Note: the PDK is modified. The flow below ran on IHP SG13G2 with a modified .lib file, in which the cells' delays, pin capacitances and power were randomly rescaled. The results are therefore not those of the original IHP SG13G2. The other PDK files (.lef, .gds, wire RC) are unchanged.

## src/rtl/hdp_spi_pkg.sv

```systemverilog
// Shared types and helpers for the hdp_spi_loader SPI master.
// Contents: the loader FSM state enum, the default parameter values, and a
// helper that sizes counters from their largest value.
package hdp_spi_pkg;

    // Loader FSM states
    typedef enum logic [2:0] {
        IDLE,
        SETUP,
        SHIFT,
        DONE,
        HOLD,
        GAP
    } state_t;

    // Default configuration
    localparam int unsigned FRAME_W_DEF = 32;
    localparam int unsigned CLK_DIV_DEF = 4;
    localparam int unsigned GAP_MIN_DEF = 2;

    // Bits needed to hold values 0..max_val (never less than one bit)
    function automatic int unsigned cnt_w(input int unsigned max_val);
        return (max_val < 2) ? 1 : $clog2(max_val + 1);
    endfunction

endpackage

```

## src/rtl/hdp_spi_clkgen.sv

```systemverilog
// SCK divider for hdp_spi_loader.
// While en is high, io_sck toggles every CLK_DIV clk cycles, starting low.
// Dropping en returns the divider to phase zero with the clock parked low.
//   clk, rst      : system clock, asynchronous active-high reset
//   en            : run the divider; low clears the phase and parks sck low
//   park          : suppress the next rising edge (sck stays low)
//   sck           : registered SPI clock level
//   sck_rise_c    : strobe, sck goes high at the end of this cycle
//   sck_fall_c    : strobe, sck goes low at the end of this cycle
module hdp_spi_clkgen
    import hdp_spi_pkg::*;
#(
    parameter int unsigned CLK_DIV = CLK_DIV_DEF
) (
    input  logic clk,
    input  logic rst,
    input  logic en,
    input  logic park,
    output logic sck,
    output logic sck_rise_c,
    output logic sck_fall_c
);

    localparam int unsigned    DIV_W    = cnt_w(CLK_DIV - 1);
    localparam logic [DIV_W-1:0] DIV_LAST = DIV_W'(CLK_DIV - 1);

    logic [DIV_W-1:0] div_cnt;
    logic             half_done_c;

    // Half-period boundary: the level flips at the end of this cycle
    assign half_done_c = en && (div_cnt == DIV_LAST);
    assign sck_rise_c  = half_done_c && !sck;
    assign sck_fall_c  = half_done_c && sck;

    // Phase counter and sck level
    always_ff @(posedge clk or posedge rst) begin
        if (rst) begin
            div_cnt <= '0;
            sck     <= 1'b0;
        end else if (!en) begin
            div_cnt <= '0;
            sck     <= 1'b0;
        end else if (half_done_c) begin
            div_cnt <= '0;
            sck     <= park ? 1'b0 : !sck;
        end else begin
            div_cnt <= div_cnt + DIV_W'(1);
        end
    end

endmodule

```

## src/rtl/hdp_spi_loader.sv

```systemverilog
// SPI mode-0 master feeding the rv151 serial debug/boot port.
// Frames arrive on a valid/ready interface, are shifted out on io_sdi while
// io_sdo is captured full-duplex, and the captured word is returned on
// rx_data with a one-cycle rx_valid pulse. Frames without tx_last keep io_scs
// low so the next frame continues the same transaction.
// Build option: define HDP_SPI_LOADER_LSB_FIRST_EN to shift and assemble
// frames LSB first (timing unchanged); MSB first otherwise.
//   clk, rst                    : system clock, asynchronous active-high reset
//   tx_valid/tx_ready           : frame handshake (tx_ready gated by abort)
//   tx_data, tx_last            : frame payload, end-of-transaction flag
//   abort                       : terminate the running transaction
//   rx_valid, rx_data           : captured frame, one-cycle valid pulse
//   busy                        : high outside IDLE
//   io_scs, io_sck, io_sdi      : chip select (active low), clock, MOSI
//   io_sdo                      : MISO from the SoC
module hdp_spi_loader
    import hdp_spi_pkg::*;
#(
    parameter int unsigned FRAME_W = FRAME_W_DEF,
    parameter int unsigned CLK_DIV = CLK_DIV_DEF,
    parameter int unsigned GAP_MIN = GAP_MIN_DEF
) (
    input  logic               clk,
    input  logic               rst,
    input  logic               tx_valid,
    output logic               tx_ready,
    input  logic [FRAME_W-1:0] tx_data,
    input  logic               tx_last,
    input  logic               abort,
    output logic               rx_valid,
    output logic [FRAME_W-1:0] rx_data,
    output logic               busy,
    output logic               io_scs,
    output logic               io_sck,
    output logic               io_sdi,
    input  logic               io_sdo
);

    localparam int unsigned      BIT_W    = cnt_w(FRAME_W);
    localparam int unsigned      GAP_W    = cnt_w(GAP_MIN - 1);
    localparam logic [BIT_W-1:0] BIT_LAST = BIT_W'(FRAME_W);
    localparam logic [GAP_W-1:0] GAP_LAST = GAP_W'(GAP_MIN - 1);

    state_t             state;
    state_t             state_nxt;
    logic               tx_ready_q;
    logic               last_q;
    logic [FRAME_W-1:0] tx_sh;
    logic [FRAME_W-1:0] rx_sh;
    logic [BIT_W-1:0]   bit_cnt;
    logic [GAP_W-1:0]   gap_cnt;

    logic               accept_c;
    logic               abort_act_c;
    logic               clk_en_c;
    logic               park_c;
    logic               sck_rise_c;
    logic               sck_fall_c;
    logic               first_bit_c;
    logic               next_bit_c;
    logic [FRAME_W-1:0] tx_shift_c;
    logic [FRAME_W-1:0] rx_shift_c;

    // Handshake; a same-cycle abort blocks the accept
    assign tx_ready    = tx_ready_q && !abort;
    assign accept_c    = tx_valid && tx_ready;
    assign abort_act_c = abort && ((state == SETUP) || (state == SHIFT) ||
                                   (state == DONE)  || (state == HOLD));

    // SETUP doubles as the first low half-period, so the divider runs through
    // both states; once all bits are in, the final rise is suppressed and its
    // strobe marks the end of the trailing low half.
    assign clk_en_c = ((state == SETUP) || (state == SHIFT)) && !abort;
    assign park_c   = (bit_cnt == BIT_LAST);

    // Bit ordering
`ifdef HDP_SPI_LOADER_LSB_FIRST_EN
    assign first_bit_c = tx_data[0];
    assign next_bit_c  = tx_sh[1];
    assign tx_shift_c  = tx_sh >> 1;
    assign rx_shift_c  = {io_sdo, rx_sh[FRAME_W-1:1]};
`else
    assign first_bit_c = tx_data[FRAME_W-1];
    assign next_bit_c  = tx_sh[FRAME_W-2];
    assign tx_shift_c  = tx_sh << 1;
    assign rx_shift_c  = {rx_sh[FRAME_W-2:0], io_sdo};
`endif

    hdp_spi_clkgen #(
        .CLK_DIV (CLK_DIV)
    ) u_clkgen (
        .clk        (clk),
        .rst        (rst),
        .en         (clk_en_c),
        .park       (park_c),
        .sck        (io_sck),
        .sck_rise_c (sck_rise_c),
        .sck_fall_c (sck_fall_c)
    );

    // Next-state logic
    always_comb begin
        state_nxt = state;
        case (state)
            IDLE: begin
                if (accept_c) state_nxt = SETUP;
            end
            SETUP: begin
                if (abort)           state_nxt = GAP;
                else if (sck_rise_c) state_nxt = SHIFT;
            end
            SHIFT: begin
                if (abort)                     state_nxt = GAP;
                else if (sck_rise_c && park_c) state_nxt = DONE;
            end
            DONE: begin
                if (abort || last_q) state_nxt = GAP;
                else                 state_nxt = HOLD;
            end
            HOLD: begin
                if (abort)         state_nxt = GAP;
                else if (accept_c) state_nxt = SHIFT;
            end
            GAP: begin
                if (gap_cnt == GAP_LAST) state_nxt = IDLE;
            end
            default: state_nxt = IDLE;
        endcase
    end

    // State, registered outputs and shift datapath
    always_ff @(posedge clk or posedge rst) begin
        if (rst) begin
            state      <= IDLE;
            tx_ready_q <= 1'b0;
            busy       <= 1'b0;
            io_scs     <= 1'b1;
            io_sdi     <= 1'b0;
            rx_valid   <= 1'b0;
            rx_data    <= '0;
            last_q     <= 1'b0;
            tx_sh      <= '0;
            rx_sh      <= '0;
            bit_cnt    <= '0;
            gap_cnt    <= '0;
        end else begin
            state      <= state_nxt;
            tx_ready_q <= (state_nxt == IDLE) || (state_nxt == HOLD);
            busy       <= (state_nxt != IDLE);
            io_scs     <= (state_nxt == IDLE) || (state_nxt == GAP);
            gap_cnt    <= (state == GAP) ? gap_cnt + GAP_W'(1) : '0;

            // Captured word is published only by a DONE that is not aborted
            rx_valid <= (state == DONE) && !abort;
            if ((state == DONE) && !abort) begin
                rx_data <= rx_sh;
            end

            // MOSI: first bit on accept, next bit on every falling edge
            if (accept_c) begin
                tx_sh   <= tx_data;
                last_q  <= tx_last;
                bit_cnt <= '0;
                io_sdi  <= first_bit_c;
            end else if (abort_act_c) begin
                io_sdi <= 1'b0;
            end else if (sck_fall_c) begin
                tx_sh  <= tx_shift_c;
                io_sdi <= next_bit_c;
            end

            // MISO sampled on the cycle io_sck rises
            if (sck_rise_c && !park_c) begin
                rx_sh   <= rx_shift_c;
                bit_cnt <= bit_cnt + BIT_W'(1);
            end
        end
    end

endmodule

```

## config.mk

```make
export PLATFORM = ihp-sg13g2
export DESIGN_NAME = hdp_spi_loader
export DESIGN_NICKNAME = d
export VERILOG_FILES = /design/src/rtl/hdp_spi_pkg.sv /design/src/rtl/hdp_spi_clkgen.sv /design/src/rtl/hdp_spi_loader.sv
export SDC_FILE = /design/constraint.sdc
export NUM_CORES = 1
export LEC_CHECK = 0
export BUFFER_PORTS_ARGS = -buffer_cell sg13g2_buf_2
export CAP_MARGIN = 0
export CELL_PAD_IN_SITES_DETAIL_PLACEMENT = 0
export CELL_PAD_IN_SITES_GLOBAL_PLACEMENT = 1
export CORE_ASPECT_RATIO = 0.5
export CORE_UTILIZATION = 48
export CTS_CLUSTER_DIAMETER = 80
export CTS_CLUSTER_SIZE = 6
export DETAILED_ROUTE_END_ITERATION = 8
export LIB_FILES = /design/modified/sg13g2_stdcell_typ_1p20V_25C.lib
export PLACE_DENSITY = 0.8
export SKIP_CTS_REPAIR_TIMING = 1
export SYNTH_ARGS = -nofsm -noshare
export SYNTH_HDL_FRONTEND = slang
export SYNTH_HIERARCHICAL = 1
export SYNTH_SLANG_ARGS = --single-unit
```

## constraint.sdc

```tcl
create_clock -name clk -period 6.2 [get_ports clk]
set_input_delay 0.62 -clock clk [delete_from_list [all_inputs] [get_ports clk]]
set_output_delay 0.62 -clock clk [all_outputs]
set_load 0.01 [all_outputs]
```

## ihp-sg13g2_excerpts/config.mk

```make
# Excerpt of ihp-sg13g2/config.mk
# A value set with ?= is a default, which the design's own settings replace.
export DONT_USE_CELLS += \
sg13g2_lgcp_1 \
sg13g2_sighold \
sg13g2_slgcp_1 \
sg13g2_dfrbp_2
export IO_PLACER_V ?= Metal2
export IO_PLACER_H ?= Metal3
export CORE_MARGIN ?= 17.5
export PLACE_DENSITY ?= 0.65
export MIN_ROUTING_LAYER    ?= Metal2
export MAX_ROUTING_LAYER    ?= Metal5
```

## ihp-sg13g2_excerpts/tech.lef

```lef
# Excerpt of ihp-sg13g2/lef/sg13g2_tech.lef
LAYER Metal2
  TYPE ROUTING ;
  DIRECTION VERTICAL ;
  PITCH 0.48 ;
  WIDTH 0.20 ;
END Metal2
LAYER Metal3
  TYPE ROUTING ;
  DIRECTION HORIZONTAL ;
  PITCH 0.42 ;
  WIDTH 0.20 ;
END Metal3
LAYER Metal4
  TYPE ROUTING ;
  DIRECTION VERTICAL ;
  PITCH 0.48 ;
  WIDTH 0.20 ;
END Metal4
LAYER Metal5
  TYPE ROUTING ;
  DIRECTION HORIZONTAL ;
  PITCH 0.42 ;
  WIDTH 0.20 ;
END Metal5
# Excerpt of ihp-sg13g2/lef/sg13g2_stdcell.lef
SITE CoreSite
  CLASS CORE ;
  SIZE 0.48 BY 3.78 ;
END CoreSite
```

## ihp-sg13g2_excerpts/setRC.tcl

```tcl
# Excerpt of ihp-sg13g2/setRC.tcl
# kohm/um and pF/um, for estimates until the routed wires are extracted.
set_layer_rc -layer Metal2 -resistance 2.53519E-03 -capacitance 1.69121E-04
set_layer_rc -layer Metal3 -resistance 1.54329E-03 -capacitance 1.82832E-04
set_layer_rc -layer Metal4 -resistance 6.31424E-04 -capacitance 1.66454E-04
set_layer_rc -layer Metal5 -resistance 6.84051E-04 -capacitance 8.57431E-05
set_wire_rc -signal -resistance 2.07259E-03 -capacitance 1.73072E-04
set_wire_rc -clock -resistance 2.48603E-03 -capacitance 1.44812E-04
```

## ihp-sg13g2_excerpts/modified/cells.lib

```liberty
/* modified .lib: these are not the original PDK's values */
/* An excerpt, not the whole library; the values are the modified ones that the flow read. Cells:
   for some kinds of gate, the type with the most total area after synthesis (run 1). It also covers
   part of the worst setup path after layout (run 1). Delay tables are given for some arcs of that
   path, cut to the rows and columns near its slews and loads. Of an arc's conditions, only those
   that set its delay on the path are kept. Further tables are examples, with their first few index
   points only. Everything else is left out. */
/* /design/modified/sg13g2_stdcell_typ_1p20V_25C.lib (modified) */
library (sg13g2_stdcell_typ_1p20V_25C) {
  delay_model : table_lookup;
  capacitive_load_unit (1,pf);
  leakage_power_unit : "1pW";
  time_unit : "1ns";
  voltage_unit : "1V";
  input_threshold_pct_fall : 50;
  input_threshold_pct_rise : 50;
  nom_voltage : 1.2;
  output_threshold_pct_fall : 50;
  output_threshold_pct_rise : 50;
  slew_lower_threshold_pct_fall : 20;
  slew_lower_threshold_pct_rise : 20;
  slew_upper_threshold_pct_fall : 80;
  slew_upper_threshold_pct_rise : 80;
  power_lut_template (POWER_7x7ds1) {
    variable_1 : input_transition_time;
    variable_2 : total_output_net_capacitance;
  }
  lu_table_template (TIMING_DELAY_7x7ds1) {
    variable_1 : input_net_transition;
    variable_2 : total_output_net_capacitance;
  }
  power_lut_template (passive_POWER_7x1ds1) {
    variable_1 : input_transition_time;
  }
  cell (sg13g2_a21o_1) {
    area : 12.7008;
    cell_leakage_power : 215.283;
    pin (X) {
      direction : "output";
      function : "((A1*A2)+B1)";
      timing () {
        related_pin : "B1";
        timing_sense : positive_unate;
        timing_type : combinational;
        when : "(A1 * !A2)";
        cell_fall (TIMING_DELAY_7x7ds1) {
          index_1 ("0.174, 0.3294");
          index_2 ("0.0234, 0.039, 0.0648");
          values ( \
            "0.416818, 0.488277, 0.602729", \
            "0.489275, 0.561293, 0.676071" \
          );
        }
      }
    }
    pin (A1) {
      direction : "input";
      capacitance : 0.0025817;
    }
    pin (A2) {
      direction : "input";
      capacitance : 0.00266697;
    }
    pin (B1) {
      direction : "input";
      capacitance : 0.00250005;
    }
  }
  cell (sg13g2_and2_1) {
    area : 9.072;
    cell_leakage_power : 205.039;
    pin (X) {
      direction : "output";
      function : "(A*B)";
      timing () {
        related_pin : "A";
        timing_sense : positive_unate;
        timing_type : combinational;
        cell_rise (TIMING_DELAY_7x7ds1) {
          index_1 ("0.0186, 0.0966, 0.174");
          index_2 ("0.001, 0.0234");
          values ( \
            "0.0822089, 0.167502", \
            "0.122124, 0.208624", \
            "0.148318, 0.235842" \
          );
        }
      }
    }
    pin (A) {
      direction : "input";
      capacitance : 0.00254256;
    }
    pin (B) {
      direction : "input";
      capacitance : 0.00253612;
    }
  }
  cell (sg13g2_buf_1) {
    area : 7.2576;
    pin (X) {
      direction : "output";
      function : "A";
      timing () {
        related_pin : "A";
        timing_sense : positive_unate;
        timing_type : combinational;
        cell_fall (TIMING_DELAY_7x7ds1) {
          index_1 ("0.0966, 0.174, 0.3294");
          index_2 ("0.0234, 0.039, 0.0648");
          values ( \
            "0.267216, 0.33292, 0.440907", \
            "0.307312, 0.373221, 0.481496", \
            "0.365827, 0.431558, 0.539953" \
          );
        }
      }
    }
    pin (A) {
      direction : "input";
      capacitance : 0.00239919;
    }
  }
  cell (sg13g2_buf_8) {
    area : 23.5872;
    cell_leakage_power : 900.497;
    pin (X) {
      direction : "output";
      function : "A";
      internal_power () {
        related_pin : "A";
        rise_power (POWER_7x7ds1) {
          index_1 ("0.0186, 0.0966");
          index_2 ("0.001, 0.1872, 0.312");
          values ( \
            "0.0313701, 0.0349579, 0.0351393", \
            "0.0307522, 0.0332347, 0.0340932" \
          );
        }
      }
    }
    pin (A) {
      direction : "input";
      capacitance : 0.00907973;
    }
  }
  cell (sg13g2_dfrbpq_1) {
    area : 48.9888;
    cell_leakage_power : 1245.66;
    pin (Q) {
      direction : "output";
      function : "IQ";
      timing () {
        related_pin : "CLK";
        timing_sense : non_unate;
        timing_type : rising_edge;
        cell_rise (TIMING_DELAY_7x7ds1) {
          index_1 ("0.0186, 0.0966, 0.174");
          index_2 ("0.0234, 0.039");
          values ( \
            "0.319041, 0.381416", \
            "0.373971, 0.436513", \
            "0.41076, 0.473286" \
          );
        }
      }
    }
    pin (CLK) {
      direction : "input";
      capacitance : 0.00324053;
      internal_power () {
        rise_power (passive_POWER_7x1ds1) {
          index_1 ("0.0186, 0.0966, 0.174");
          values ( \
            "0.0107154, 0.0103407, 0.0103663" \
          );
        }
      }
    }
    pin (D) {
      direction : "input";
      capacitance : 0.00166096;
    }
    pin (RESET_B) {
      direction : "input";
      capacitance : 0.00595139;
    }
    ff (IQ,IQN) {
      clear : "RESET_B'";
      clocked_on : "CLK";
      next_state : "D";
    }
  }
  cell (sg13g2_inv_1) {
    area : 5.4432;
    cell_leakage_power : 111.516;
    pin (Y) {
      direction : "output";
      function : "!(A)";
      timing () {
        related_pin : "A";
        timing_sense : negative_unate;
        timing_type : combinational;
        cell_fall (TIMING_DELAY_7x7ds1) {
          index_1 ("0.3294, 0.6408");
          index_2 ("0.001, 0.0234, 0.039");
          values ( \
            "0.115143, 0.365112, 0.467924", \
            "0.148619, 0.500566, 0.639871" \
          );
        }
      }
    }
    pin (A) {
      direction : "input";
      capacitance : 0.00372769;
    }
  }
  cell (sg13g2_mux2_1) {
    area : 18.144;
    cell_leakage_power : 339.948;
    pin (X) {
      direction : "output";
      function : "(!S*A0)+(S*A1)";
      timing () {
        related_pin : "S";
        timing_sense : negative_unate;
        timing_type : combinational;
        when : "(A0 * !A1)";
        cell_rise (TIMING_DELAY_7x7ds1) {
          index_1 ("0.0966, 0.174, 0.3294, 0.6408");
          index_2 ("0.001, 0.0234");
          values ( \
            "0.291771, 0.42769", \
            "0.332363, 0.46823", \
            "0.389977, 0.52597", \
            "0.469647, 0.606106" \
          );
        }
      }
      internal_power () {
        related_pin : "S";
        rise_power (POWER_7x7ds1) {
          index_1 ("0.0186, 0.0966, 0.174");
          index_2 ("0.001, 0.0234, 0.039");
          values ( \
            "0.00780602, 0.00813334, 0.00815699", \
            "0.00772747, 0.00803819, 0.00808841", \
            "0.00770064, 0.00795047, 0.00800344" \
          );
        }
      }
    }
    pin (A0) {
      direction : "input";
      capacitance : 0.00280836;
    }
    pin (A1) {
      direction : "input";
      capacitance : 0.00291346;
    }
    pin (S) {
      direction : "input";
      capacitance : 0.00510081;
    }
  }
  cell (sg13g2_nand2_1) {
    area : 7.2576;
    cell_leakage_power : 149.492;
    pin (Y) {
      direction : "output";
      function : "!(A*B)";
    }
    pin (A) {
      direction : "input";
      capacitance : 0.00392486;
    }
    pin (B) {
      direction : "input";
      capacitance : 0.00405024;
    }
  }
  cell (sg13g2_nand3_1) {
    area : 9.072;
    pin (Y) {
      direction : "output";
      function : "!(A*B*C)";
      timing () {
        related_pin : "A";
        timing_sense : negative_unate;
        timing_type : combinational;
        cell_fall (TIMING_DELAY_7x7ds1) {
          index_1 ("0.3294, 0.6408");
          index_2 ("0.001, 0.0234");
          values ( \
            "0.134101, 0.385897", \
            "0.174652, 0.498094" \
          );
        }
      }
    }
    pin (A) {
      direction : "input";
      capacitance : 0.00391649;
    }
    pin (B) {
      direction : "input";
      capacitance : 0.00409291;
    }
    pin (C) {
      direction : "input";
      capacitance : 0.00405167;
    }
  }
  cell (sg13g2_nor2_1) {
    area : 7.2576;
    cell_leakage_power : 141.799;
    pin (Y) {
      direction : "output";
      function : "!(A+B)";
    }
    pin (A) {
      direction : "input";
      capacitance : 0.00279743;
    }
    pin (B) {
      direction : "input";
      capacitance : 0.00268554;
    }
  }
  cell (sg13g2_nor3_1) {
    area : 9.072;
    pin (Y) {
      direction : "output";
      function : "!(A+B+C)";
      timing () {
        related_pin : "C";
        timing_sense : negative_unate;
        timing_type : combinational;
        cell_rise (TIMING_DELAY_7x7ds1) {
          index_1 ("0.0186, 0.0966, 0.174, 0.3294");
          index_2 ("0.001, 0.0234, 0.039");
          values ( \
            "0.0896011, 0.417122, 0.639803", \
            "0.130283, 0.465072, 0.688626", \
            "0.157128, 0.514505, 0.737549", \
            "0.194671, 0.612001, 0.842236" \
          );
        }
      }
    }
    pin (A) {
      direction : "input";
      capacitance : 0.0027701;
    }
    pin (B) {
      direction : "input";
      capacitance : 0.00278048;
    }
    pin (C) {
      direction : "input";
      capacitance : 0.00266686;
    }
  }
  cell (sg13g2_o21ai_1) {
    area : 9.072;
    cell_leakage_power : 191.226;
    pin (Y) {
      direction : "output";
      function : "!((A1+A2)*B1)";
      timing () {
        related_pin : "A1";
        timing_sense : negative_unate;
        timing_type : combinational;
        cell_rise (TIMING_DELAY_7x7ds1) {
          index_1 ("0.0186, 0.0966");
          index_2 ("0.001, 0.0234, 0.039");
          values ( \
            "0.134351, 0.44949, 0.665278", \
            "0.19165, 0.514624, 0.730981" \
          );
        }
      }
    }
    pin (A1) {
      direction : "input";
      capacitance : 0.00468645;
    }
    pin (A2) {
      direction : "input";
      capacitance : 0.00464343;
    }
    pin (B1) {
      direction : "input";
      capacitance : 0.00446139;
    }
  }
  cell (sg13g2_or2_1) {
    area : 9.072;
    cell_leakage_power : 279.195;
    pin (X) {
      direction : "output";
      function : "(A+B)";
      timing () {
        related_pin : "A";
        timing_sense : positive_unate;
        timing_type : combinational;
        cell_rise (TIMING_DELAY_7x7ds1) {
          index_1 ("0.0186, 0.0966, 0.174");
          index_2 ("0.001, 0.0234, 0.039");
          values ( \
            "0.0698947, 0.151703, 0.20556", \
            "0.115978, 0.198435, 0.252357", \
            "0.145696, 0.229231, 0.283103" \
          );
        }
      }
    }
    pin (A) {
      direction : "input";
      capacitance : 0.00286375;
    }
    pin (B) {
      direction : "input";
      capacitance : 0.00266466;
    }
  }
  cell (sg13g2_xnor2_1) {
    area : 14.5152;
    cell_leakage_power : 229.825;
    pin (Y) {
      direction : "output";
      function : "!(A^B)";
      timing () {
        related_pin : "A";
        timing_sense : non_unate;
        timing_type : combinational;
        cell_fall (TIMING_DELAY_7x7ds1) {
          index_1 ("0.0966, 0.174, 0.3294");
          index_2 ("0.001, 0.0234, 0.039");
          values ( \
            "0.106476, 0.249136, 0.339192", \
            "0.1324, 0.293122, 0.386709", \
            "0.168199, 0.365939, 0.470234" \
          );
        }
      }
    }
    pin (A) {
      direction : "input";
      capacitance : 0.00708346;
    }
    pin (B) {
      direction : "input";
      capacitance : 0.00641127;
    }
  }
}
```

The following results are with the modified .lib, not the original.
### Yosys cells after proc, flatten, opt, wreduce, memory -nomap -nowiden

Index checks and enable logic that the tools add are counted.

* output and inout port bits: 38
* register bits: 114

* $add $sub $neg: 3
* mux-type cells: 24
* equality and inequality tests: 11
* reduce and logical (&&, ||, !) cells: 26

Operators with widths (number)
* two-way mux 31 bit: 3
* two-way mux 3 bit: 8
* one-hot mux 3 bit (6 select lines): 1
* == test 3 bit (second input constant): 4
* two-way mux 6 bit: 2
* logical AND 1 bit: 10
* two-way mux 1 bit: 8
* adder 6 x 1 -> 6 bit (second input constant): 1
* == test 3 x 2 -> 1 bit (second input constant): 2
* == test 6 bit (second input constant): 1
* logical NOT 3 bit: 2
* logical OR 1 bit: 6
* nonzero test 3 bit: 2
* two-way mux 2 bit: 2
* inequality test 2 bit (second input constant): 2
* nonzero test 2 bit: 2
* == test 3 x 1 -> 1 bit (second input constant): 1
* logical NOT 1 bit: 3
* adder 2 x 1 -> 2 bit (second input constant): 1
* == test 2 bit (second input constant): 1
* AND reduction 2 bit: 1
* adder 1 bit (second input constant): 1

### Longest topological paths before layout

Gate-level depths: netlist (run 1).

* depth in word-level cells: 11
* mapped depth: 11

### By module

Netlist (run 1), hierarchy kept.

By module, submodules not included
* hdp_spi_loader: area each 8837.9 um^2, instances 1, seq. area each 5437.8 um^2, cells each 338
* hdp_spi_clkgen: area each 259.5 um^2, instances 1, seq. area each 147.0 um^2, cells each 15

### Least setup slack after synthesis (run 1)

OpenSTA, ideal clock, no wires.

* path kind: input to register
* start point: in abort
* end point: reg bit_cnt[2]
* data required time: 5.985 ns
* stages: 10
* data arrival time: 2.922 ns
* path slack: 3.063 ns
* buffers on the path: 2
* cell sequence: buf_8 -> nor3_1 -> nand3_1 -> nor2_1 -> inv_1 -> a21o_1 -> buf_4 -> and2_1 -> o21ai_1 -> o21ai_1

* longest elaborated chain between the ends: 6

RTL lines
* start, declared: RTL line hdp_spi_loader.sv:29 `input logic abort,`
* logical NOT 1 bit *: RTL line hdp_spi_loader.sv:73 `assign clk_en_c = ((state == SETUP) || (state == SHIFT)) && !abort;`
* logical AND 1 bit *: RTL line hdp_spi_loader.sv:73
* named net clk_en_c: RTL line hdp_spi_loader.sv:55 `logic clk_en_c;`
* logical AND 1 bit *: RTL line hdp_spi_clkgen.sv:31 `assign half_done_c = en && (div_cnt == DIV_LAST);`
* logical AND 1 bit *: RTL line hdp_spi_clkgen.sv:32 `assign sck_rise_c = half_done_c && !sck;`
* named net sck_rise_c: RTL line hdp_spi_loader.sv:57 `logic sck_rise_c;`
* logical AND 1 bit *: RTL line hdp_spi_loader.sv:173 `if (sck_rise_c && !park_c) begin`
* two-way mux 6 bit / nonzero test 2 bit (equally long branches)
* end signal, assigned: RTL line hdp_spi_loader.sv:175 `bit_cnt <= bit_cnt + BIT_W'(1);`
* end, declared: RTL line hdp_spi_loader.sv:50 `logic [BIT_W-1:0] bit_cnt;`

Mark *: on every way through the listed nets, which the timed path passes. The rest lies on a longest branch.
A chain may end at the register's enable or synchronous reset.

### Worst setup path in the final report (run 1)

* start point: reg state[1]
* end point: reg rx_sh[21]

* longest elaborated chain between the ends: 6

RTL lines
* start, declared: RTL line hdp_spi_loader.sv:44 `state_t state;`
* start signal, assigned: RTL line hdp_spi_loader.sv:147 `state <= state_nxt;`
* == test 3 x 1 -> 1 bit / == test 3 x 2 -> 1 bit (equally long branches): RTL line hdp_spi_loader.sv:73
* logical OR 1 bit *: RTL line hdp_spi_loader.sv:73
* logical AND 1 bit *: RTL line hdp_spi_loader.sv:73
* named net clk_en_c: RTL line hdp_spi_loader.sv:55
* logical AND 1 bit *: RTL line hdp_spi_clkgen.sv:31
* logical AND 1 bit *: RTL line hdp_spi_clkgen.sv:32
* named net sck_rise_c: RTL line hdp_spi_loader.sv:57
* logical AND 1 bit *: RTL line hdp_spi_loader.sv:173
* end signal, assigned: RTL line hdp_spi_loader.sv:174 `rx_sh <= rx_shift_c;`
* end, declared: RTL line hdp_spi_loader.sv:49 `logic [FRAME_W-1:0] rx_sh;`

Marks and branches as above.

### Cells and area after synthesis (run 1), for the excerpt's cell types

Cells by type
* dfrbpq_1: number 114, area of all instances 5584.7 um^2
* mux2_1: number 130, area of all instances 2358.7 um^2
* buf_8: number 9, area of all instances 212.3 um^2
* o21ai_1: number 16, area of all instances 145.2 um^2
* inv_1: number 11, area of all instances 59.9 um^2
* nand2_1: number 8, area of all instances 58.1 um^2
* nor2_1: number 8, area of all instances 58.1 um^2
* or2_1: number 6, area of all instances 54.4 um^2
* nand3_1: number 5, area of all instances 45.4 um^2
* and2_1: number 4, area of all instances 36.3 um^2
* xnor2_1: number 2, area of all instances 29.0 um^2
* a21o_1: number 2, area of all instances 25.4 um^2
* nor3_1: number 2, area of all instances 18.1 um^2
* types not in the excerpt (15): number 36, area of all instances 411.8 um^2
* all cells: number 353, area of all instances 9097.4 um^2

### Worst setup path after layout (run 1), arc by arc

Extracted parasitics: loads include the wires, and delays are computed at the effective capacitance, not at the whole load.

* path kind: register to register
* clock arrival at the launching flip-flop: 0.7921 ns

Arc by arc
* dfrbpq_1: timing arc CLK->Q, edges rise->rise, wire delay to the input 0.0000 ns, input transition 0.0479 ns, load 0.0371 pF, cell delay 0.3941 ns
* xnor2_1: timing arc A->Y, edges rise->fall, wire delay to the input 0.0004 ns, input transition 0.2236 ns, load 0.0077 pF, cell delay 0.1957 ns
* nor3_1: timing arc C->Y, edges fall->rise, wire delay to the input 0.0001 ns, input transition 0.1137 ns, load 0.0142 pF, cell delay 0.3368 ns
* nand3_1: timing arc A->Y, edges rise->fall, wire delay to the input 0.0001 ns, input transition 0.3588 ns, load 0.0077 pF, cell delay 0.2153 ns
* nor2_1: timing arc B->Y, edges fall->rise, wire delay to the input 0.0001 ns, input transition 0.1678 ns, load 0.0249 pF, cell delay 0.3953 ns
* inv_1: timing arc A->Y, edges rise->fall, wire delay to the input 0.0003 ns, input transition 0.3692 ns, load 0.0254 pF, cell delay 0.3965 ns
* a21o_1: timing arc B1->X, edges fall->fall, wire delay to the input 0.0002 ns, input transition 0.2790 ns, load 0.0302 pF, cell delay 0.4966 ns
* buf_1: timing arc A->X, edges fall->fall, wire delay to the input 0.0006 ns, input transition 0.2106 ns, load 0.0265 pF, cell delay 0.3341 ns
* buf_1: timing arc A->X, edges fall->fall, wire delay to the input 0.0002 ns, input transition 0.1689 ns, load 0.0350 pF, cell delay 0.3532 ns
* buf_1: timing arc A->X, edges fall->fall, wire delay to the input 0.0003 ns, input transition 0.2154 ns, load 0.0355 pF, cell delay 0.3737 ns
* mux2_1: timing arc S->X, edges fall->rise, wire delay to the input 0.0006 ns, input transition 0.2194 ns, load 0.0058 pF, cell delay 0.3785 ns

* data arrival time: 4.6647 ns
* data required time: 6.8133 ns
* path slack: 2.1486 ns

The following results are with the modified .lib, not the original.
==> results of run 1 <==
==> report_power, final <==
part	switching [mW]	total (mW)	internal, mW
Sequential	0.0402	1.14	1.10
Combinational	0.105	0.242	0.136
Clock	0.323	0.989	0.666
Total	0.468	2.38	1.91
==> layout make-up <==
cell class / count / share of cell area, %
sequential: 114 / 49.30
multi-input combinational: 208 / 27.53
clock buffer: 49 / 13.28
timing repair buffer: 117 / 8.696
clock inverter: 14 / 0.6726
inverter: 11 / 0.5285
==> cell usage after synthesis <==
cell type | count | share of area (%)
dfrbpq_1 | 114 | 61
nand2b_2 | 2 | 0.32
nor2b_1 | 4 | 0.40
a22oi_1 | 1 | 0.12
nor2_1 | 8 | 0.64
buf_2 | 7 | 0.70
nand2b_1 | 4 | 0.40
buf_8 | 9 | 2.3
or3_1 | 1 | 0.14
xor2_1 | 1 | 0.16
inv_1 | 11 | 0.66
a221oi_1 | 1 | 0.16
mux2_1 | 130 | 26
nor4_2 | 1 | 0.24
and3_1 | 1 | 0.14
a21oi_1 | 2 | 0.20
nand4_1 | 2 | 0.24
or2_1 | 6 | 0.60
nand2_1 | 8 | 0.64
and2_1 | 4 | 0.40
nand2_2 | 1 | 0.12
nor3_1 | 2 | 0.20
nand3b_1 | 4 | 0.56
a21o_1 | 2 | 0.28
xnor2_1 | 2 | 0.32
o21ai_1 | 16 | 1.6
nand3_1 | 5 | 0.50
buf_4 | 4 | 0.64
==> worst max-delay path by stage <==
stage	startpoint	endpoint	slack, ps	cells past startpoint
final	state[1]	rx_sh[21]	2150	10
after global routing	state[0]	rx_sh[20]	1830	10
after CTS	state[1]	rx_sh[21]	2140	10
after detailed placement	abort	rx_sh[21]	1970	10
after global placement	abort	rx_sh[17]	2210	10
after floorplan	rst	bit_cnt[0]	1030	1
==> worst register-to-register path, stage by stage (launching register included) <==
cell      delay [ps]
dfrbpq_1         390
xnor2_1          200
nor3_1           340
nand3_1          220
nor2_1           400
inv_1            400
a21o_1           500
buf_1            330
buf_1            350
buf_1            370
mux2_1           380
==> logic make-up after synthesis <==
family	Yosys count	share of synthesized area (%)
AO/OA/AOI/OAI	22	2.353
XOR/XNOR	3	0.4787
buffers and inverters	31	4.328
multiplexers	130	25.93
flip-flops	114	61.39
AND/OR/NAND/NOR	53	5.525
==> routing by layer <==
| metal | routed length [um] | vias to the layer above |
|---|---|---|
| Metal1 | - | 1644 |
| Metal2 | 8054 | 1396 |
| Metal3 | 6066 | 39 |
| Metal4 | 197 | 0 |
| Metal5 | 0 | - |
==> flip-flops by register name, summed over array words and instances, names as in the netlist, 2 cells and up <==
signal and flops:
tx_sh 31, rx_sh 32, state 3, rx_data 32, bit_cnt 6, u_clkgen/div_cnt 2
==> run summary, run 1 <==
Period minus WS final: 4051 ps
TritonCTS clock tree: built
Pins Over Slew Limit: 0
Grt Metal2 use: 16.32%
Pleak: 1167 nW
GRT Max-Usage Layer: Metal2
RSZ-0062 raised after global routing: no
Tot Pwr: 2.376 mW
Share of cells above drive strength 1: 24.95%
Post-synthesis cell type count: 28
Post-DR wirelength/cell: 27.91 um
CP Class: flip-flop to flip-flop
FF-to-FF Start: state[1]
Vias: 3079
Post-route cell area: 11330 sq um
Reg2Reg Setup Slack: 2150 ps
Max Freq: 246.8 MHz
Final hold vios: 0
Failing checks: max-fanout violations
Crit Path Max Fanout: 7
Post-DRT Antenna Nets: 0
DR iter-0 viols: 167
WL final: 14.32 mm
Largest stage delay, worst path: 500 ps
Seq/Total Area, Yosys: 61.39%
Worst slew margin: 78.08%
Core area: 18370 sq um
Vias in the first global route: 3458
Crit share post-route: 65.35%
Grt Metal4 use: 0.05770%
CP max-delay cell: a21o_1
Tot GR Track Use: 6.507%
Port bufs: 75
Worst path cell trace: xnor2_1 > nor3_1 > nand3_1 > nor2_1 > inv_1 > a21o_1 > buf_1 > buf_1 > buf_1 > mux2_1
Metal3 GRT Util: 10.26%
Dpl ws: 1972 ps
Multi-input gate area: 3119 sq um
Ant diodes: 0
Fillers: 854
Setup tns final: 0 ps
Num ports: 76
First-pass GRT wire length: 22.85 mm
Non-filler instance count after layout: 513
Vias per std cell: 6.002
Placer's final routability congestion estimate: 0.4784
R2r worst-path depth: 10
Yosys warnings: 4
Nets@finish: 539
Post-Syn Area: 9097 sq um
Hold path cells: 2
Inserted Clock Buffers: 49
TAP cells: 0
Worst hold start: tx_last
Die Wd: 229.7 um
Cell Area, Placed: 9749 sq um
WHS: 198.7 ps
Synthesized area per cell: 25.77 sq um
Startpoint Class: flip-flop
Crit path DAT: 4660 ps
Synthesized net count: 391
Syn-to-layout area delta: 24.53%
Cell family with most CP delay: buffers and inverters
Worst path bufs/invs: 4
Cell mode on critical path: buf_1
Drt pass-1 iters: 4
RR Endpoint: rx_sh[21]
#FFs+latches synth: 114
Placed instance count: 450
Final setup vio count: 0
Clock latency at the later pin of the worst-skew pair: 800 ps
Worst Hold End: last_q
Max-fanout violation count: 1
DP Wirelength: 10.37 mm
Final Skew: 16.40 ps
Most common cell after layout, fill and taps aside: mux2_1
Clock Sinks: 114
# H-tree levels: 5
Final setup margin: 2149 ps
CP endpoint kind: flip-flop
Root Buffer: buf_8
Leading cell types in the layout, fill and taps excluded: mux2_1 (130), dfrbpq_1 (114), buf_2 (75)
Synth Instances: 353
Drt drc: 0
Max clock buf depth: 3
Pwr Density: 209.7 nW/um^2
Final Util: 61.67%
Reg clk slew, reported paths: 50 ps
Worst VDD drop: 5.388 mV
Critical Path RT: 6810 ps
Number of rows created at floorplan: 25
Initial core utilization: 49.52%
Worst-Margin Slew: 549.6 ps
Die Ht: 132.3 um
Register area: 5585 sq um
Die Area: 30400 sq um
Maxcap violations: 0
Outcome: finished, violations left
Grt ovf: 0
Initial antenna violation count: 0
Worst hold path type: input port to flip-flop
Largest net degree at the start of global routing: 17
No activity file was read; power rests on OpenSTA's default activity.
==> run 2, diff against run 1 <==
ABC_AREA = 1   (was not set)
CORE_UTILIZATION = 42   (was 48)
PLACE_DENSITY = 0.77   (was 0.8)
clock period = 3.6 ns   (was 6.2 ns; I/O delays follow)
The following results are with the modified .lib, not the original.
==> run 2 against run 1 <==
The run still ends with max-fanout violations unresolved. Flip-flop and latch count stayed put. Largest cell class unchanged. Register-to-register slack worse by 1800 ps. Highest routed layer unchanged. Clock power is 72% higher. Critical endpoint is now bit_cnt[4]. Non-clock buffer count is 33 higher. Fmax is 26% higher. Combinational power grew to 2.9 times the previous value. Sequential share of layout area is 2.1 points lower.
==> run summary, run 2 <==
Outcome: finished, violations left
Failing checks: max-fanout violations
Compound-cell area share of the yosys netlist: 13.59%
Routed wl Metal3: 6.676 mm
Metal3 GRT Util: 9.927%
Pwr Density: 399.5 nW/um^2
Initial core utilization: 44.14%
DP Wirelength: 11.06 mm
Placed instance count: 653
Num ports: 76
Metal4 wire length: 115 um
#FFs+latches synth: 114
R2r worst-path depth: 14
CP max-delay cell: dfrbpq_1
Hold path cells: 2
Max-fanout violation count: 1
Vias in the first global route: 4176
Top_reg_cell synth: dfrbpq_1
Post-DRT Antenna Nets: 0
Synthesized area per cell: 17.95 sq um
Worst slew margin: 80.45%
Tot GR Track Use: 6.110%
Fraction of synthesized area in multiplexers: 0.3779%
Critical Path RT: 4150 ps
Post-DR wirelength/cell: 21.13 um
Drt drc: 0
Top cells by count, synth: dfrbpq_1 (114), nor2_1 (79), a21oi_1 (77)
# H-tree levels: 5
Post-synth top area share: 58.16%
Port bufs: 75
Syn-to-layout area delta: 23.28%
Initial antenna violation count: 0
Ranking of synthesized cells by area: dfrbpq_1 (58%), a21oi_1 (7.3%), nor2_1 (6.0%)
CP Class: flip-flop to flip-flop
TAP cells: 0
Max clock buf depth: 3
CP endpoint kind: flip-flop
Largest family of logic cells by synthesized area: simple AND/OR/NAND/NOR gates
Worst path cell trace: inv_2 > nand2_1 > nor2b_1 > nand2b_1 > and2_1 > nor2b_2 > inv_2 > nor2_2 > inv_1 > nor2_2 > buf_8 > buf_1 > nand2_1 > a22oi_1
Die Ht: 141.9 um
Grt Metal4 use: 0.05092%
Top-count cell post-synth: dfrbpq_1
Area share of xor/xnor cells in the synthesized design: 0%
Max Freq: 310.0 MHz
Crit share post-route: 89.60%
Largest net degree at the start of global routing: 17
WL final: 15.21 mm
Final Util: 54.42%
Reg clk slew, reported paths: 50 ps
Worst-Margin Slew: 490.3 ps
Worst hold path type: input port to flip-flop
Core area: 21750 sq um
Setup tns final: 0 ps
First-pass GRT wire length: 25.47 mm
Leading cell types in the layout, fill and taps excluded: dfrbpq_1 (114), buf_2 (81), nor2_1 (78)
Pins Over Slew Limit: 0
Root Buffer: buf_8
Routed length on Metal2: 8.422 mm
GRT Max-Usage Layer: Metal2
Number of rows created at floorplan: 27
Die Wd: 248.8 um
TritonCTS clock tree: built
Non-filler instance count after layout: 720
Startpoint Class: flip-flop
Final setup vio count: 0
Ant diodes: 0
Nets@finish: 746
Share of cells above drive strength 1: 26.67%
Seq/Total Area, Yosys: 58.16%
Final Skew: 13.82 ps
Post-synth top area cell: dfrbpq_1
Post-route cell area: 11840 sq um
Clock latency at the later pin of the worst-skew pair: 790 ps
Post-synthesis cell type count: 25
Synthesized net count: 573
Crit path DAT: 3780 ps
Grt Metal2 use: 15.06%
Clock Sinks: 114
Inserted Clock Buffers: 49
Drt pass-1 iters: 4
Grt ovf: 0
DR iter-0 viols: 150
Vias: 3822
Worst VDD drop: 3.268 mV
Largest stage delay, worst path: 320 ps
Cell Area, Placed: 10180 sq um
Most common cell after layout, fill and taps aside: dfrbpq_1
Vias per std cell: 5.308
Final hold vios: 0
Placer's final routability congestion estimate: 0.4954
Top flop regs: rx_data (32), rx_sh (32), tx_sh (31)
Maxcap violations: 0
Period minus WS final: 3226 ps
Crit Path Max Fanout: 8
Synth Instances: 535
Pleak: 1550 nW
Die Area: 35310 sq um
Yosys warnings: 4
RSZ-0062 raised after global routing: no
Post-Syn Area: 9602 sq um
Simple-Gate Fraction of Synth Area: 17.99%
[run 2: cell types whose count changed in the layout (fill, tap and decap cells not counted), sizes merged, moves of 31 or more]
cell,previous run,this run
inv,25,67
nor2b,4,35
nor2,8,81
nand2,9,66
a21oi,2,94
mux2,130,2
[run 2: area by class of cell]
| type | instances | area, sq um |
|---|---|---|
| clock buffer | 49 | 1504 |
| clock inverter | 14 | 76.20 |
| fill | 1193 | 9914 |
| inverter | 53 | 312.1 |
| multi-input combinational | 340 | 3072 |
| sequential | 114 | 5585 |
| timing repair buffer | 150 | 1288 |
[run 2: logic make-up after synthesis]
| logic type | Yosys count |
|---|---|
| and+or+nand+nor | 205 |
| DFF | 114 |
| muxes | 2 |
| buffers and inverters | 81 |
| AOI/OAI and AO/OA | 133 |
[run 2: critical path, delay by kind of cell, from the launching register on]
family                 cells  cell delay (ps)
AND/OR/NAND/NOR            8             1530
flip-flops                 1              320
AO/OA/AOI/OAI              1              210
buffers and inverters      5              930
[run 2: where the power goes]
group | total (mW) | switching, mW | internal (mW)
logic | 0.695 | 0.388 | 0.307
registers | 2.33 | 0.144 | 2.19
clock network | 1.70 | 0.555 | 1.15
total | 4.73 | 1.09 | 3.64
[run 2: through the flow]
step	setup WS [ps]	total power [mW]	hold slack [ps]
final	374.3	4.729	53.13
after global routing	15.41	4.955	40.11
after CTS	160.9	4.764	-138.5
after detailed placement	242.4	3.062	443.5
after global placement	330.3	3.044	426.8
after floorplan	775.5	2.828	397.6
[run 2: path summary, 6_finish.rpt]
check / from / to / slack [ps]
setup / recovery: state[1] / bit_cnt[4] / 370
max in group asynchronous: rst / tx_sh[8] / 2190
hold reg to reg: u_clkgen/div_cnt[0] / u_clkgen/div_cnt[0] / 460
min in group asynchronous: rst / u_clkgen/div_cnt[1] / 110
setup reg to reg: state[1] / bit_cnt[4] / 370
hold / removal: abort / state[1] / 50
[run 2: routing by layer]
layer	share of wire, %	vias to the layer above
Metal5	0	-
Metal4	0.76	0
Metal3	44	23
Metal2	55	1614
Metal1	-	2185
==> run 3, diff against run 2 <==
GPL_TIMING_DRIVEN = 0   (was not set)
PLACE_DENSITY = not set   (was 0.77)
PLACE_DENSITY_LB_ADDON = 0.1   (was not set)
The following results are with the modified .lib, not the original.
==> run 3 against run 2 <==
The flow still finishes with violations (max-fanout violations). Wire length grew 15%. Sequential power is essentially flat. Clock power is essentially flat. Critical path depth shrank 2. First-iteration DRC count shrank 12%. Cell count grew 0.83%. Worst setup slack lost 57 ps. Die area is the same.
==> run summary, run 3 (same netlist as run 2, synthesis figures left out) <==
Failing checks: max-fanout violations
Num ports: 76
Worst VDD drop: 4.687 mV
Initial core utilization: 44.14%
Max Freq: 304.6 MHz
Clock latency at the later pin of the worst-skew pair: 800 ps
DR iter-0 viols: 132
Port bufs: 75
DP Wirelength: 12.48 mm
Pleak: 1498 nW
Crit share post-route: 91.19%
Outcome: finished, violations left
Inserted Clock Buffers: 49
Die Area: 35310 sq um
Post-DRT Antenna Nets: 0
Max clock buf depth: 3
Max-fanout violation count: 1
Drt pass-1 iters: 4
Final setup vio count: 0
Ant diodes: 0
Critical Path RT: 4140 ps
Post-DR wirelength/cell: 24.15 um
Startpoint Class: flip-flop
Number of rows created at floorplan: 27
Vias: 4050
CP endpoint kind: flip-flop
Largest stage delay, worst path: 360 ps
Top flop regs: rx_data (32), rx_sh (32), tx_sh (31)
Vias in the first global route: 4463
Final Skew: 15.16 ps
Largest net degree at the start of global routing: 17
Drt drc: 0
Fillers: 1162
Worst-Margin Slew: 684.1 ps
Maxcap violations: 0
Worst slew margin: 72.72%
Share of cells above drive strength 1: 30.44%
Leading cell types in the layout, fill and taps excluded: dfrbpq_1 (114), buf_2 (81), nor2_1 (78)
Grt ovf: 0
CP Class: flip-flop to flip-flop
Syn-to-layout area delta: 28.55%
TAP cells: 0
# H-tree levels: 5
Initial antenna violation count: 0
Placer's final routability congestion estimate: 0.4960
Period minus WS final: 3283 ps
Most common cell after layout, fill and taps aside: dfrbpq_1
Clock Sinks: 114
Reg clk slew, reported paths: 50 ps
Nets@finish: 752
Post-route cell area: 12340 sq um
First-pass GRT wire length: 28.50 mm
Worst path cell trace: inv_1 > nor2b_2 > nand2b_1 > and2_1 > nor2b_2 > buf_1 > and2_1 > nand2b_1 > nand2_2 > buf_4 > buf_1 > o21ai_1
Crit path DAT: 3820 ps
Root Buffer: buf_8
Cell Area, Placed: 10610 sq um
Die Wd: 248.8 um
Pwr Density: 388.3 nW/um^2
Tot Pwr: 4.792 mW
Worst hold path type: input port to flip-flop
WL final: 17.53 mm
TritonCTS clock tree: built
Tot GR Track Use: 6.993%
Die Ht: 141.9 um
Crit Path Max Fanout: 8
Final hold vios: 0
Vias per std cell: 5.579
Core area: 21750 sq um
CP max-delay cell: buf_1
Pins Over Slew Limit: 0
[run 3: changes by cell type in the layout (fill, tap and decap cells not counted), sizes merged]
cell  previous run  this run
buf            195       201
[run 3: final timing paths]
path,start,end,slack [ps],cells after the start
max reg2reg,state[2],tx_sh[28],320,12
max,state[2],tx_sh[28],320,12
min reg2reg,u_clkgen/div_cnt[0],u_clkgen/div_cnt[0],430,1
max in group asynchronous,rst,rx_sh[22],2010,5
min in group asynchronous,rst,u_clkgen/sck,80,2
min,abort,state[1],20,2
[run 3: area by class of cell]
type / count / area (sq um) / share of cell area [%]
clock buffers: 49 / 1504 / 12.19
multi-input cells: 340 / 3081 / 24.96
inverters: 53 / 315.7 / 2.558
clock inverters: 14 / 76.20 / 0.6174
repair buffers: 128 / 1134 / 9.187
flip-flops and latches: 114 / 5585 / 45.24
plain buffers: 28 / 647.7 / 5.248
[run 3: metal layers]
metal / up-vias / track usage (%) / routed length (um) / share of wire [%]
Metal1: 2196 / - / - / -
Metal2: 1842 / 16.87 / 9313 / 53
Metal3: 12 / 11.69 / 8171 / 47
Metal4: 0 / 0 / 46 / 0.26
Metal5: - / 0 / 0 / 0
[run 3: power breakdown]
| part | switching (mW) | total (mW) | internal [mW] |
|---|---|---|---|
| registers | 0.143 | 2.33 | 2.19 |
| clock network | 0.570 | 1.72 | 1.15 |
| logic | 0.400 | 0.744 | 0.343 |
| total | 1.11 | 4.79 | 3.68 |
[run 3: worst max-delay path, delay by kind of cell (launching register included)]
kind,cells,cell delay [ps]
AO/OA/AOI/OAI,1,330
flip-flops,1,330
AND/OR/NAND/NOR,7,1370
buffers and inverters,4,990
[run 3: metrics by stage]
stage,utilization [%],setup slack [ps],hold WS [ps],std cells,TNS (ps)
global placement,47.28,-209.6,411.9,610,-19540
finish,56.75,317.1,21.81,726,0
CTS,56.05,-790.4,-138.4,718,-12650
global route,56.75,-20.35,29.01,726,-39.35
detailed placement,48.78,-714.6,420.3,655,-11900
floorplan,-,775.5,397.6,535,0
